**src/rtl/exp_arbiter.sv**
```systemverilog
`default_nettype none
// ============================================================================
// Module   : exp_arbiter
// Purpose  : Round-robin arbiter sharing one non-pipelined exp unit between
//            NUM_REQ requesters, with a watchdog abort on a missing result.
// Revision : 1.0 - initial release
// ============================================================================
module exp_arbiter #(
    parameter int NUM_REQ    = 4,
    parameter int DATA_WIDTH = 32,
    parameter int TIMEOUT    = 256
) (
    input  logic                          clk,
    input  logic                          rst,
    input  logic [NUM_REQ-1:0]            arb_valid_in,
    output logic [NUM_REQ-1:0]            arb_ready_in,
    input  logic [NUM_REQ*DATA_WIDTH-1:0] arb_data_in,
    output logic [NUM_REQ-1:0]            arb_valid_out,
    input  logic [NUM_REQ-1:0]            arb_ready_out,
    output logic [DATA_WIDTH-1:0]         arb_data_out,
    output logic                          arb_err_out,
    input  logic                          exp_ready_in,
    output logic                          exp_valid_in,
    output logic [DATA_WIDTH-1:0]         exp_data_in,
    output logic                          exp_ready_out,
    input  logic                          exp_valid_out,
    input  logic [DATA_WIDTH-1:0]         exp_data_out,
    output logic                          busy_out,
    output logic [7:0]                    timeout_cnt_out
);
    localparam int ID_WIDTH  = $clog2(NUM_REQ);
    localparam int WID       = ID_WIDTH + 1;
    localparam int TMR_WIDTH = $clog2(TIMEOUT);

    typedef enum logic [1:0] {
        S_IDLE    = 2'd0,
        S_ISSUE   = 2'd1,
        S_WAIT    = 2'd2,
        S_RESPOND = 2'd3
    } state_t;

    state_t                 r_state, w_state_nxt;
    logic [ID_WIDTH-1:0]    r_last_grant, r_grant_id, w_grant;
    logic [DATA_WIDTH-1:0]  r_operand, r_result, w_operand;
    logic                   r_err;
    logic [TMR_WIDTH-1:0]   r_timer;
    logic [7:0]             r_timeout_cnt;
    logic [2*NUM_REQ-1:0]   w_dbl;
    logic [NUM_REQ-1:0]     w_rot;
    logic [WID-1:0]         w_shamt, w_off, w_sum;
    logic                   w_any, w_accept, w_resp_ack, w_timer_done;

    // Rotate the request vector so bit 0 is the lane just after the last grant.
    always_comb begin
        w_dbl   = {arb_valid_in, arb_valid_in};
        w_shamt = {1'b0, r_last_grant} + WID'(1);
        w_rot   = NUM_REQ'(w_dbl >> w_shamt);
        w_any   = 1'b0;
        w_off   = '0;
        for (int k = NUM_REQ - 1; k >= 0; k--) begin
            if (w_rot[k]) begin
                w_any = 1'b1;
                w_off = WID'(k);
            end
        end
        w_sum = w_shamt + w_off;
        if (w_sum >= WID'(NUM_REQ)) begin
            w_sum = w_sum - WID'(NUM_REQ);
        end
        w_grant   = w_sum[ID_WIDTH-1:0];
        w_operand = '0;
        for (int j = 0; j < NUM_REQ; j++) begin
            if (w_grant == ID_WIDTH'(j)) begin
                w_operand = arb_data_in[j*DATA_WIDTH +: DATA_WIDTH];
            end
        end
    end

    always_comb begin
        arb_ready_in  = '0;
        arb_valid_out = '0;
        for (int j = 0; j < NUM_REQ; j++) begin
            arb_ready_in[j]  = rst && (r_state == S_IDLE) && w_any && (w_grant == ID_WIDTH'(j));
            arb_valid_out[j] = rst && (r_state == S_RESPOND) && (r_grant_id == ID_WIDTH'(j));
        end
    end

    assign w_accept        = |(arb_ready_in & arb_valid_in);
    assign w_resp_ack      = |(arb_valid_out & arb_ready_out);
    assign w_timer_done    = (r_timer == TMR_WIDTH'(TIMEOUT - 1));
    assign arb_data_out    = r_result;
    assign arb_err_out     = r_err;
    assign exp_valid_in    = rst && (r_state == S_ISSUE);
    assign exp_data_in     = r_operand;
    // Also ready in IDLE so a late result from an aborted request is swallowed.
    assign exp_ready_out   = rst && ((r_state == S_IDLE) || (r_state == S_WAIT));
    assign busy_out        = (r_state != S_IDLE);
    assign timeout_cnt_out = r_timeout_cnt;

    always_ff @(posedge clk) begin
        if (!rst) begin
            r_state <= S_IDLE;
        end else begin
            r_state <= w_state_nxt;
        end
    end

    always_comb begin
        w_state_nxt = r_state;
        case (r_state)
            S_IDLE:    if (w_accept)                      w_state_nxt = S_ISSUE;
            S_ISSUE:   if (exp_ready_in)                  w_state_nxt = S_WAIT;
            S_WAIT:    if (exp_valid_out || w_timer_done) w_state_nxt = S_RESPOND;
            S_RESPOND: if (w_resp_ack)                    w_state_nxt = S_IDLE;
            default:                                      w_state_nxt = S_IDLE;
        endcase
    end

    always_ff @(posedge clk) begin
        if (!rst) begin
            r_last_grant  <= ID_WIDTH'(NUM_REQ - 1);
            r_grant_id    <= '0;
            r_operand     <= '0;
            r_result      <= '0;
            r_err         <= 1'b0;
            r_timer       <= '0;
            r_timeout_cnt <= '0;
        end else begin
            case (r_state)
                S_IDLE: begin
                    if (w_accept) begin
                        r_operand  <= w_operand;
                        r_grant_id <= w_grant;
                    end
                end
                S_ISSUE: begin
                    if (exp_ready_in) begin
                        r_timer <= '0;
                    end
                end
                S_WAIT: begin
                    r_timer <= r_timer + 1'b1;
                    // A result arriving on the terminal cycle still wins.
                    if (exp_valid_out) begin
                        r_result <= exp_data_out;
                        r_err    <= 1'b0;
                    end else if (w_timer_done) begin
                        r_result <= '0;
                        r_err    <= 1'b1;
                        if (r_timeout_cnt != 8'hFF) begin
                            r_timeout_cnt <= r_timeout_cnt + 8'd1;
                        end
                    end
                end
                S_RESPOND: begin
                    if (w_resp_ack) begin
                        r_last_grant <= r_grant_id;
                    end
                end
                default: ;
            endcase
        end
    end
endmodule
`default_nettype wire
```
**config.mk**
```make
export PLATFORM = ihp-sg13g2
export DESIGN_NAME = exp_arbiter
export DESIGN_NICKNAME = d
export VERILOG_FILES = /design/src/rtl/exp_arbiter.sv
export SDC_FILE = /design/constraint.sdc
export NUM_CORES = 1
export LEC_CHECK = 0
export ABC_AREA = 1
export BUFFER_PORTS_ARGS = -buffer_cell sg13g2_buf_2
export CAP_MARGIN = 20
export CORE_MARGIN = 25
export CORE_UTILIZATION = 54
export CTS_CLUSTER_SIZE = 8
export DETAILED_ROUTE_END_ITERATION = 10
export GPL_TIMING_DRIVEN = 0
export MAX_ROUTING_LAYER = Metal4
export PLACE_DENSITY_LB_ADDON = 0.25
export SKIP_LAST_GASP = 1
export SYNTH_ARGS = -nofsm -noshare
export SYNTH_HDL_FRONTEND = slang
export SYNTH_SLANG_ARGS = --single-unit
```
**constraint.sdc**
```tcl
create_clock -name clk -period 3.2 [get_ports clk]
set_input_delay 0.16 -clock clk [delete_from_list [all_inputs] [get_ports clk]]
set_output_delay 0.16 -clock clk [all_outputs]
set_load 0.01 [all_outputs]
```
* Yosys cells after proc, flatten, opt, wreduce, memory -nomap -nowiden *
Cells that the tools add are included.
Widths: inputs -> output; s select.

cells by class
  add/sub/neg operators = 5
  $lt $le $gt $ge = 1
  eq/ne operators = 15
  shift-type cells = 1
  muxes and demuxes = 24
  bitwise logic cells = 3
  reductions and logical operators = 29

operators with widths
  kind                 number
  $mux 32              6
  $add 8x1->8 const B  2
  $pmux 8 s2           1
  $logic_and 1x1->1    13
  $eq 2x2->1 const B   6
  $mux 2               6
  $mux 3               3
  $and 4x4->4          2
  $eq 8x8->1 const B   1
  $mux 8               1
  $ne 8x8->1 const B   1
  $pmux 2 s4           1
  $reduce_and 2->1     4
  $reduce_and 4->1     2
  $reduce_or 4->1      2
  $shr 8x3->4          1
  $eq 2x1->1 const B   3
  $logic_not 2->1      3
  $mux 1               6
  $ne 2x2->1 const B   3
  $reduce_bool 2->1    3
  $add 2x1->3 const B  1
  $add 3x3->3          1
  $ge 3x3->1 const B   1
  other kinds (4)      5

word-level totals
  register bits = 87
  bits of input ports = 172
  output and inout port bits = 84

* Logic depth before layout (Yosys ltp) *
Gate-level depths: netlist (run 1).

  depth in word-level cells = 15
  gate-level depth with buffers = 18
  gate-level depth less buffers = 15

* Worst setup path after synthesis (run 1) *
No wires, ideal clock.

  kind = reg2out
  from = reg r_last_grant[0]
  to = out arb_ready_in[1]
  arrival time = 1.152 ns
  data required time = 3.040 ns
  setup slack = 1.888 ns
  cell stages (with the launch flop) = 17
  cell sequence = dfrbpq_1 buf_8 inv_4 nand2_2 nand2_2 nand2_1 nand2_2 inv_1 nand2_2 nand2_1 nand2_2 nand2_2 buf_8 buf_8 buf_2 nand2_1 nor2_1

on the way
  cells in the longest elaborated chain, start to end = 11
  elaborated cells on any way between the ends = 17
  classes of those cells = add/sub: 3; order compare: 1; eq/ne: 1; shift: 1; mux: 9; reduce/logical: 2

RTL lines
  what                                              line    RTL
  start, declared                                   43      logic [ID_WIDTH-1:0] r_last_grant, r_grant_id, w_grant;
  start signal, assigned                            121     r_last_grant <= ID_WIDTH'(NUM_REQ - 1);
  start signal, assigned                            157     r_last_grant <= r_grant_id;
  $add 2x1->3 (*)                                   56      w_shamt = {1'b0, r_last_grant} + WID'(1);
  $shr 8x3->4                                       57      w_rot = NUM_REQ'(w_dbl >> w_shamt);
  $mux 2                                            61      if (w_rot[k]) begin
  $mux 3 (3 in a row)                               61
  $add 3x3->3                                       66      w_sum = w_shamt + w_off;
  $ge 3x3->1 / $sub 2x1->2 (equally long branches)  67, 68
  $mux 2                                            67      if (w_sum >= WID'(NUM_REQ)) begin
  $eq 2x1->1                                        83      arb_ready_in[j] = rst && (r_state == S_IDLE) && w_any && (w_grant == ID_WIDTH'(j));
  $logic_and 1x1->1 (*)                             83
  end, declared                                     16      output logic [NUM_REQ-1:0] arb_ready_in,

Mark *: on every way between the ends. The rest lies on a longest branch, timed or not.

* Final worst setup path (run 1) *
  from = reg r_last_grant[1]
  to = out arb_ready_in[3]

on the way
  cells in the longest elaborated chain, start to end = 11
  elaborated cells on any way between the ends = 17
  classes of those cells = add/sub: 3; order compare: 1; eq/ne: 1; shift: 1; mux: 9; reduce/logical: 2

RTL lines
  what                                              line
  $add 2x1->3 (*)                                   56
  $shr 8x3->4                                       57
  $mux 2                                            61
  $mux 3 (3 in a row)                               61
  $add 3x3->3                                       66
  $ge 3x3->1 / $sub 2x1->2 (equally long branches)  67, 68
  $mux 2                                            67
  $eq 2x2->1                                        83
  $logic_and 1x1->1 (*)                             83

Marks and branches as above.

==> flow_summary.yaml, run 1 <==
status:
  outcome: "finished, violations left"
  violations: "fanout limit"
global_routing:
  overflow: 0
  grt_start_max_net_pins: 17
  grt_util_metal4_pct: 0.104
  grt-busiest-layer: "Metal2"
  antenna_found_initial: 0
  grt_pass1_vias: 6193
  use_metal2_pct: 28.6
  grt_util_all_layers_pct: 16.1
  grt_pass1_wl_um: 44300
  metal3_usage_pct: 18.8
yosys:
  yosys.area.top_type: "dfrbpq_1"
  synth_common_cells: "nand2_1, nand3_1, dfrbpq_1"
  synth.area.top_cells: "dfrbpq_1, nand2_1, nand3_1"
  syn_area_per_cell_sq_um: 13.6
  synth_top_area_share_pct: 42.4
  synthFlopType: "dfrbpq_1"
  synthesis.area_sq_mm: 0.0101
  syn-instance-count: 741
  synth_cell_types: 26
  yosysWarningCount: 1
  yosysSeqAreaShare_pct: 42.4
  synth_most_common_cell: "nand2_1"
  ys_ff_latch: 87
worst_hold_path:
  hp-start: "exp_data_out[13]"
  min_to: "arb_data_out[13]"
  min_path_cells: 3
  hold_class: "in -> reg"
sta:
  max_slew_margin_pct: 88.2
  drv_fanout: 1
  post-route-period-util_pct: 80.2
  fmax_mhz: 390
  hold_slack_ps: 18.3
  rsz0062_at_grt: "false"
  hold_viol: 0
  slew_violations: 0
  setup_viol: 0
  fin_skew_ps: 5.44
  fin_crit_ps: 2570
  worst_pin_slew_ps: 296
  setup_tns_ps: 0
routing:
  vias: 6131
  ant_nets: 0
  wl_metal2_um: 15700
  first_iter_violations: 454
  wl_metal3_um: 14000
  wl_um: 30700
  first_pass_iters: 4
  wl_metal4_um: 1040
  drc: 0
  viasPerCell: 5.31
  post_drt_wl_per_cell_um: 26.6
setup_path:
  cp.required_ps: 3040
  path_class: "reg -> out"
  cpMostUsedCell: "nand2_1"
  reg2reg_from: "r_last_grant[1]"
  reg2regPathDepth: 15
  crit_arrival_ps: 2410
  crit_chain: "buf_8 -> buf_1 -> inv_2 -> nand3_1 -> nand2_1 -> nand2_1 -> nand2b_1 -> nand2_1 -> nor2_1 -> buf_4 -> buf_1 -> buf_4 -> buf_1 -> nand2_1 -> nor2_1 -> buf_2"
  crit_path_end_kind: "output port"
  slowest_delay_ps: 210
  crit_fanout: 8
  cp-start-kind: "flip-flop"
  r2r_setup_slack_ps: 1130
  timing.rr.end: "r_grant_id[0]"
  slowest_stage: "buf_1"
clock_tree:
  clk_latency_ps: 330
  cts_root_buffer: "buf_4"
  postCtsSetupBuffers: 0
  cts-resized-gates: 0
  htree_levels: 4
  cts_tree: "built"
  cts_buffer_depth: 2
  cts-buffers-inserted: 17
  cts.sinks: 87
  path_clk_slew_ps: 40
run:
  cap_violations: 0
final_layout:
  final_cell_count_no_fill: 1154
  final_util_pct: 76.6
  syn_to_final_growth_pct: 37.0
  layout-drive-gt1-share_pct: 31.6
  fillers: 884
  antenna_cells: 0
  multi_input_area_sq_mm: 0.00475
  fin_nets: 1319
  seq_area_sq_mm: 0.00426
pwr:
  power_w: 0.00369
  p_leak_nw: 339
  powerDensity_mw_per_mm2: 268
  peakVddDrop_v: 0.0130
placed_design:
  place_inst: 1127
  place.gp.congestion: 0.777
  dpl.hpwl_um: 26200
  portBuffers: 254
floorplanning:
  dieWidth_um: 186
  core-area_sq_mm: 0.0180
  std_cell_rows: 35
  dieArea_sq_mm: 0.0348
  top_level_ports: 256
  die_y_um: 186
  taps: 0
  initial_core_util_pct: 55.9
worst max path at each step:
stage | from | to
after CTS | r_last_grant[1] | arb_ready_in[3]
after floorplan | r_last_grant[0] | arb_ready_in[1]
after detailed placement | rst | arb_ready_in[1]
after global placement | rst | arb_ready_in[1]
after global routing | r_last_grant[1] | arb_ready_in[3]
final | r_last_grant[1] | arb_ready_in[3]
through the flow:
| stage | setup WS (ps) | area (sq um) |
|---|---|---|
| 2_1_floorplan | 1890 | 10700 |
| 3_3_place_gp | 1630 | 13000 |
| 3_5_place_dp | 1050 | 13300 |
| 4_1_cts | 667 | 13800 |
| 5_1_grt | 382 | 13800 |
| 6_report | 633 | 13800 |
cell type report:
cell class | count | share of cell area [%]
plain buffers | 52 | 5.23
clock inverters | 9 | 0.356
multi-input cells | 548 | 34.5
repair buffers | 301 | 19.3
inverters | 53 | 2.27
clock buffers | 17 | 2.85
flip-flops and latches | 87 | 30.9
tie cells | 87 | 4.58
flip-flops by register name, indices dropped and copies added, names as in the netlist:
signal           cells
r_last_grant         2
timeout_cnt_out      8
exp_data_in         32
arb_data_out        32
r_timer              8
r_grant_id           2
arb_err_out          1
r_state              2
metal layers:
| layer | vias up | part of all wire (%) |
|---|---|---|
| Metal1 | 3206 | - |
| Metal2 | 2768 | 51 |
| Metal3 | 157 | 46 |
| Metal4 | 0 | 3.4 |
| Metal5 | - | 0 |
where the power goes:
part	total (W)	internal [W]	switching, W
sequential	0.00178	0.00172	0.0000607
clock	0.000678	0.000385	0.000293
combinational	0.00123	0.000538	0.000693
total	0.00369	0.00264	0.00105
layout by cell type (no fill, tap or decap), types with 18 or more instances in the layout:
| master | synthesis | layout |
|---|---|---|
| nor2b_1 | 18 | 18 |
| nor2_1 | 44 | 44 |
| nor2b_2 | 19 | 19 |
| nand2_1 | 174 | 174 |
| buf_1 | 20 | 66 |
| nand3_1 | 139 | 139 |
| inv_1 | 48 | 57 |
| tiehi | 1 | 87 |
| nand2_2 | 19 | 19 |
| buf_8 | 17 | 33 |
| a21oi_1 | 84 | 84 |
| dfrbpq_1 | 87 | 87 |
| buf_2 | 8 | 262 |
timing repair:
item / CTS / global route
hold buffers: 1 / 0
hold endpoints to repair: 1 / 0
setup endpoints to repair: 0 / 0
kinds of logic after synthesis:
group                  count (synthesis)  synth area share [%]
AO/OA/AOI/OAI                         95                  8.63
other                                  1                0.0722
XOR/XNOR                               2                 0.289
AND/OR/NAND/NOR                      451                  38.3
flip-flops                            87                  42.4
buffers and inverters                105                  10.3
critical path, delay by kind of cell, from the launching register on:
family        cells  cell delay (ps)
flops             1              190
simple gates      8              760
buf+inv           8             1130
(Power assumes the default switching activity.)
==> inputs of run 2 (changes only) <==
Settings changed: CORE_UTILIZATION 54 to 51.
Clock period 3.2 ns to 2.7 ns, I/O delays scaled along.
==> run 2 against run 1 <==
  * The flow still finishes with violations (fanout limit)
  * Critical path depth stayed put
  * First-iteration DRC count down 24%
  * Count of clock-buffer cells in the layout unchanged
  * Via count down 0.47%
  * Worst setup slack worse by 310 ps
  * Power increased by 32%
  * Sequential cell count unchanged
  * Cell count stayed put
  * Critical path type unchanged
  * Critical endpoint unchanged
==> flow_summary.yaml, run 2 (same netlist as run 1, synthesis figures left out) <==
placed_design:
  dpl.hpwl_um: 26200
  place.gp.congestion: 0.775
  portBuffers: 254
final_layout:
  layout-drive-gt1-share_pct: 31.7
  antenna_cells: 0
  layout_common_cells: "buf_2, nand2_1, nand3_1, dfrbpq_1, tiehi"
  fin_nets: 1319
  syn_to_final_growth_pct: 40.6
  mostFrequentLayoutCell: "buf_2"
setup_path:
  path_buf_inv: 8
  path_class: "reg -> out"
  crit_chain: "buf_8 -> buf_1 -> inv_2 -> nand3_1 -> nand2_1 -> nand2_1 -> nand2b_1 -> nand2_1 -> nor2_1 -> buf_4 -> buf_2 -> buf_4 -> buf_1 -> nand2_1 -> nor2_1 -> buf_2"
  crit_fanout: 8
  crit_family: "buffers and inverters"
  cpMostUsedCell: "nand2_1"
  crit_arrival_ps: 2240
  crit_path_end_kind: "output port"
  cp.required_ps: 2570
  slowest_delay_ps: 190
  slowest_stage: "dfrbpq_1"
  cp-start-kind: "flip-flop"
sta:
  fin_crit_ps: 2370
  setup_viol: 0
  rsz0062_at_grt: "false"
  hold_slack_ps: 26.4
  fin_skew_ps: 9.87
  slew_violations: 0
  hold_viol: 0
  post-route-period-util_pct: 87.9
  drv_fanout: 1
  max_slew_margin_pct: 87.7
  setup_tns_ps: 0
  fmax_mhz: 421
  worst_pin_slew_ps: 308
clock_tree:
  cts_buffer_depth: 2
  path_clk_slew_ps: 30
  cts_tree: "built"
  cts.sinks: 87
  postCtsSetupBuffers: 0
  cts_root_buffer: "buf_8"
  htree_levels: 4
  cts-buffers-inserted: 17
  clk_latency_ps: 300
global_routing:
  antenna_found_initial: 0
  grt_pass1_wl_um: 44700
  grt_start_max_net_pins: 17
  overflow: 0
  grt_pass1_vias: 6249
  grt_util_all_layers_pct: 15.5
routing:
  first_iter_violations: 347
  vias: 6102
  first_pass_iters: 4
  post_drt_wl_per_cell_um: 26.6
  viasPerCell: 5.29
  drc: 0
  wl_um: 30700
  ant_nets: 0
floorplanning:
  std_cell_rows: 36
  taps: 0
  core-area_sq_mm: 0.0190
  initial_core_util_pct: 52.9
  die_y_um: 190
  dieArea_sq_mm: 0.0362
  dieWidth_um: 190
  top_level_ports: 256
run:
  cap_violations: 0
pwr:
  powerDensity_mw_per_mm2: 345
  p_leak_nw: 395
  peakVddDrop_v: 0.00977
worst_hold_path:
  hold_class: "in -> reg"
status:
  outcome: "finished, violations left"
  violations: "fanout limit"
run 2: cell count changes in the layout (fill, tap and decap cells not counted):
cell	previous run	this run
buf_8	33	18
buf_1	66	65
buf_16	0	16
buf_4	8	7
buf_2	262	263
run 2: worst paths after layout:
check,start,to,slack [ps],depth (start not counted)
worst max-delay path,r_last_grant[1],arb_ready_in[3],330,16
worst min-delay path,exp_data_out[18],arb_data_out[18],30,3
worst max register to register,r_last_grant[1],exp_data_in[3],700,16
worst min register to register,arb_data_out[9],arb_data_out[9],300,2
run 2: timing repair:
action                                  CTS  global route
resized for setup                         0             1
hold buffers                              1             0
endpoints found under the setup margin    0             2
endpoints found under the hold margin     1             0
run 2: final cells by class:
type / count / area [sq um]
Clock inverter: 9 / 49.0
Clock buffer: 17 / 749
Multi-Input combinational cell: 548 / 4750
Inverter: 53 / 312
Fill cell: 936 / 4880
Timing Repair Buffer: 301 / 2660
Sequential cell: 87 / 4260
Buffer: 52 / 720
Tie cell: 87 / 631
run 2: power breakdown:
part / switching, W / internal [W] / total, W
Combinational: 0.000815 / 0.000639 / 0.00145
Sequential: 0.0000731 / 0.00204 / 0.00212
Clock: 0.000413 / 0.000896 / 0.00131
Total: 0.00130 / 0.00358 / 0.00488
run 2: routing by layer:
| metal | GRT usage (%) | part of all wire [%] | wire (um) | vias to the layer above |
|---|---|---|---|---|
| Metal4 | 0.503 | 4.3 | 1320 | 0 |
| Metal1 | - | - | - | 3212 |
| Metal3 | 18.4 | 46 | 14300 | 181 |
| Metal2 | 26.7 | 49 | 15200 | 2709 |
| Metal5 | - | 0 | 0 | - |
run 2: per-stage QoR:
step | instances | worst slack [ps] | cell area (sq um) | total power (W) | utilization, %
2_1_floorplan | 827 | 1400 | 10700 | 0.00299 | -
3_3_place_gp | 1081 | 1180 | 13000 | 0.00347 | 68.3
3_5_place_dp | 1127 | 556 | 13300 | 0.00357 | 70.0
4_1_cts | 1154 | 200 | 14100 | 0.00489 | 74.3
5_1_grt | 1154 | 98.7 | 14100 | 0.00510 | 74.3
6_report | 1154 | 326 | 14100 | 0.00488 | 74.3
run 2: worst min-delay path, delay by kind of cell:
| kind | cells | cell delay [ps] |
|---|---|---|
| buf+inv | 1 | 60 |
| compound gates | 1 | 60 |
| simple gates | 1 | 40 |
==> inputs of run 3 (changes only) <==
Settings changed: CORE_UTILIZATION 51 to 54, RECOVER_POWER set to 100.
Clock period 2.7 ns to 2.9 ns, I/O delays scaled along.
==> run 3 against run 2 <==
  * The run still ends with fanout limit unresolved
  * Sequential cell count unchanged
  * Count of clock-buffer cells in the layout unchanged
  * Die area decreased by 4.1%
  * Design area decreased by 2.8%
  * Power decreased by 18%
  * Combinational power decreased by 11%
==> flow_summary.yaml, run 3 (same netlist as run 1, synthesis figures left out) <==
clock_tree:
  path_clk_slew_ps: 40
  cts_root_buffer: "buf_4"
  htree_levels: 4
  cts-buffers-inserted: 17
  clk_latency_ps: 330
  cts_tree: "built"
  cts.sinks: 87
  cts_buffer_depth: 2
floorplanning:
  top_level_ports: 256
  dieWidth_um: 186
  initial_core_util_pct: 55.9
  die_y_um: 186
  taps: 0
  dieArea_sq_mm: 0.0348
  core-area_sq_mm: 0.0180
  std_cell_rows: 35
setup_path:
  timing.rr.end: "exp_data_in[18]"
  path_class: "reg -> out"
  cp.required_ps: 2760
  crit_fanout: 8
  cp-start-kind: "flip-flop"
  crit_path_end_kind: "output port"
  reg2reg_from: "r_last_grant[1]"
  r2r_setup_slack_ps: 590
  reg2regPathDepth: 18
  crit_arrival_ps: 2450
final_layout:
  layout-drive-gt1-share_pct: 21.2
  fin_nets: 1337
  seq_area_sq_mm: 0.00426
  final_util_pct: 76.4
  final_cell_count_no_fill: 1172
  syn_to_final_growth_pct: 36.6
  fillers: 930
  antenna_cells: 0
  multi_input_area_sq_mm: 0.00467
  mostFrequentLayoutCell: "nand2_1"
  layout_common_cells: "nand2_1, buf_2, buf_1, nand3_1"
global_routing:
  grt_start_max_net_pins: 17
  antenna_found_initial: 0
  overflow: 0
  grt_util_all_layers_pct: 16.5
  grt_util_metal4_pct: 0.195
  metal3_usage_pct: 19.1
  grt_pass1_vias: 6292
  grt-busiest-layer: "Metal2"
  use_metal2_pct: 29.4
  grt_pass1_wl_um: 45500
sta:
  max_slew_margin_pct: 86.1
  fin_crit_ps: 2590
  rsz0062_at_grt: "false"
  post-route-period-util_pct: 89.4
  setup_tns_ps: 0
  fmax_mhz: 386
  drv_fanout: 1
  setup_viol: 0
  slew_violations: 0
  hold_slack_ps: 12.5
  worst_pin_slew_ps: 348
  hold_viol: 0
  fin_skew_ps: 5.12
routing:
  post_drt_wl_per_cell_um: 26.8
  first_pass_iters: 5
  ant_nets: 0
  first_iter_violations: 432
  viasPerCell: 5.40
  wl_metal4_um: 1350
  wl_metal3_um: 14200
  wl_um: 31400
  drc: 0
  wl_metal2_um: 15800
  vias: 6333
worst_hold_path:
  min_path_cells: 3
  min_to: "arb_data_out[4]"
  hold_class: "in -> reg"
  hp-start: "exp_data_out[4]"
pwr:
  p_leak_nw: 328
  peakVddDrop_v: 0.0143
  powerDensity_mw_per_mm2: 291
run:
  cap_violations: 0
status:
  violations: "fanout limit"
  outcome: "finished, violations left"
placed_design:
  portBuffers: 254
  place.gp.congestion: 0.777
  place_inst: 1127
  dpl.hpwl_um: 26200
-- run 3: changes by cell type in the layout (fill, tap and decap cells not counted), sizes merged --
cell / change
buf: -2
dlygate4sd3: +20
-- run 3: power by group --
group	internal (W)	switching [W]
Clock	0.000425	0.000324
Sequential	0.00190	0.0000647
Combinational	0.000535	0.000755
-- run 3: critical path: stages, from the launching register on --
cell	delay (ps)
dfrbpq_1	190
buf_8	70
buf_1	160
inv_2	100
nand3_1	70
nand2_1	70
nand2_1	50
nand2_1	80
nand2_1	50
nand2_1	90
nand2_1	70
buf_8	90
buf_8	70
buf_1	180
buf_1	170
buf_1	210
nand2_1	170
nor2_1	100
buf_1	140
-- run 3: how the worst max path moves through the flow --
stage	startpoint	to	slack [ps]	cells after the start
4_1_cts	r_last_grant[1]	arb_ready_in[3]	380	16
3_5_place_dp	rst	arb_ready_in[1]	780	14
6_report	r_last_grant[1]	arb_ready_in[1]	310	18
2_1_floorplan	r_last_grant[0]	exp_data_in[10]	1600	18
3_3_place_gp	rst	arb_ready_in[1]	1360	11
5_1_grt	r_last_grant[1]	arb_ready_in[3]	50	18
-- run 3: area by class of cell --
cell class,instances,area share [%]
inverters,53,2.23
flip-flops and latches,87,31.0
repair buffers,319,20.4
plain buffers,52,4.53
clock inverters,9,0.357
multi-input cells,548,34.0
tie cells,87,4.60
clock buffers,17,2.85
-- run 3: timing repair --
action,in CTS,in global routing
setup buffers,0,0
hold endpoints to repair,16,3
gates resized for setup,0,0
hold buffers,16,3
-- run 3: through the flow --
stage,area [sq um],power (W),setup slack (ps)
floorplan,10700,0.00279,1600
global placement,13000,0.00323,1360
detailed placement,13300,0.00332,776
CTS,14000,0.00409,382
global route,13700,0.00421,48.7
finish,13700,0.00400,308
-- run 3: metal layers --
| metal | share of wire [%] | up-vias |
|---|---|---|
| Metal1 | - | 3235 |
| Metal2 | 50 | 2889 |
| Metal3 | 45 | 209 |
| Metal4 | 4.3 | 0 |
| Metal5 | 0 | - |
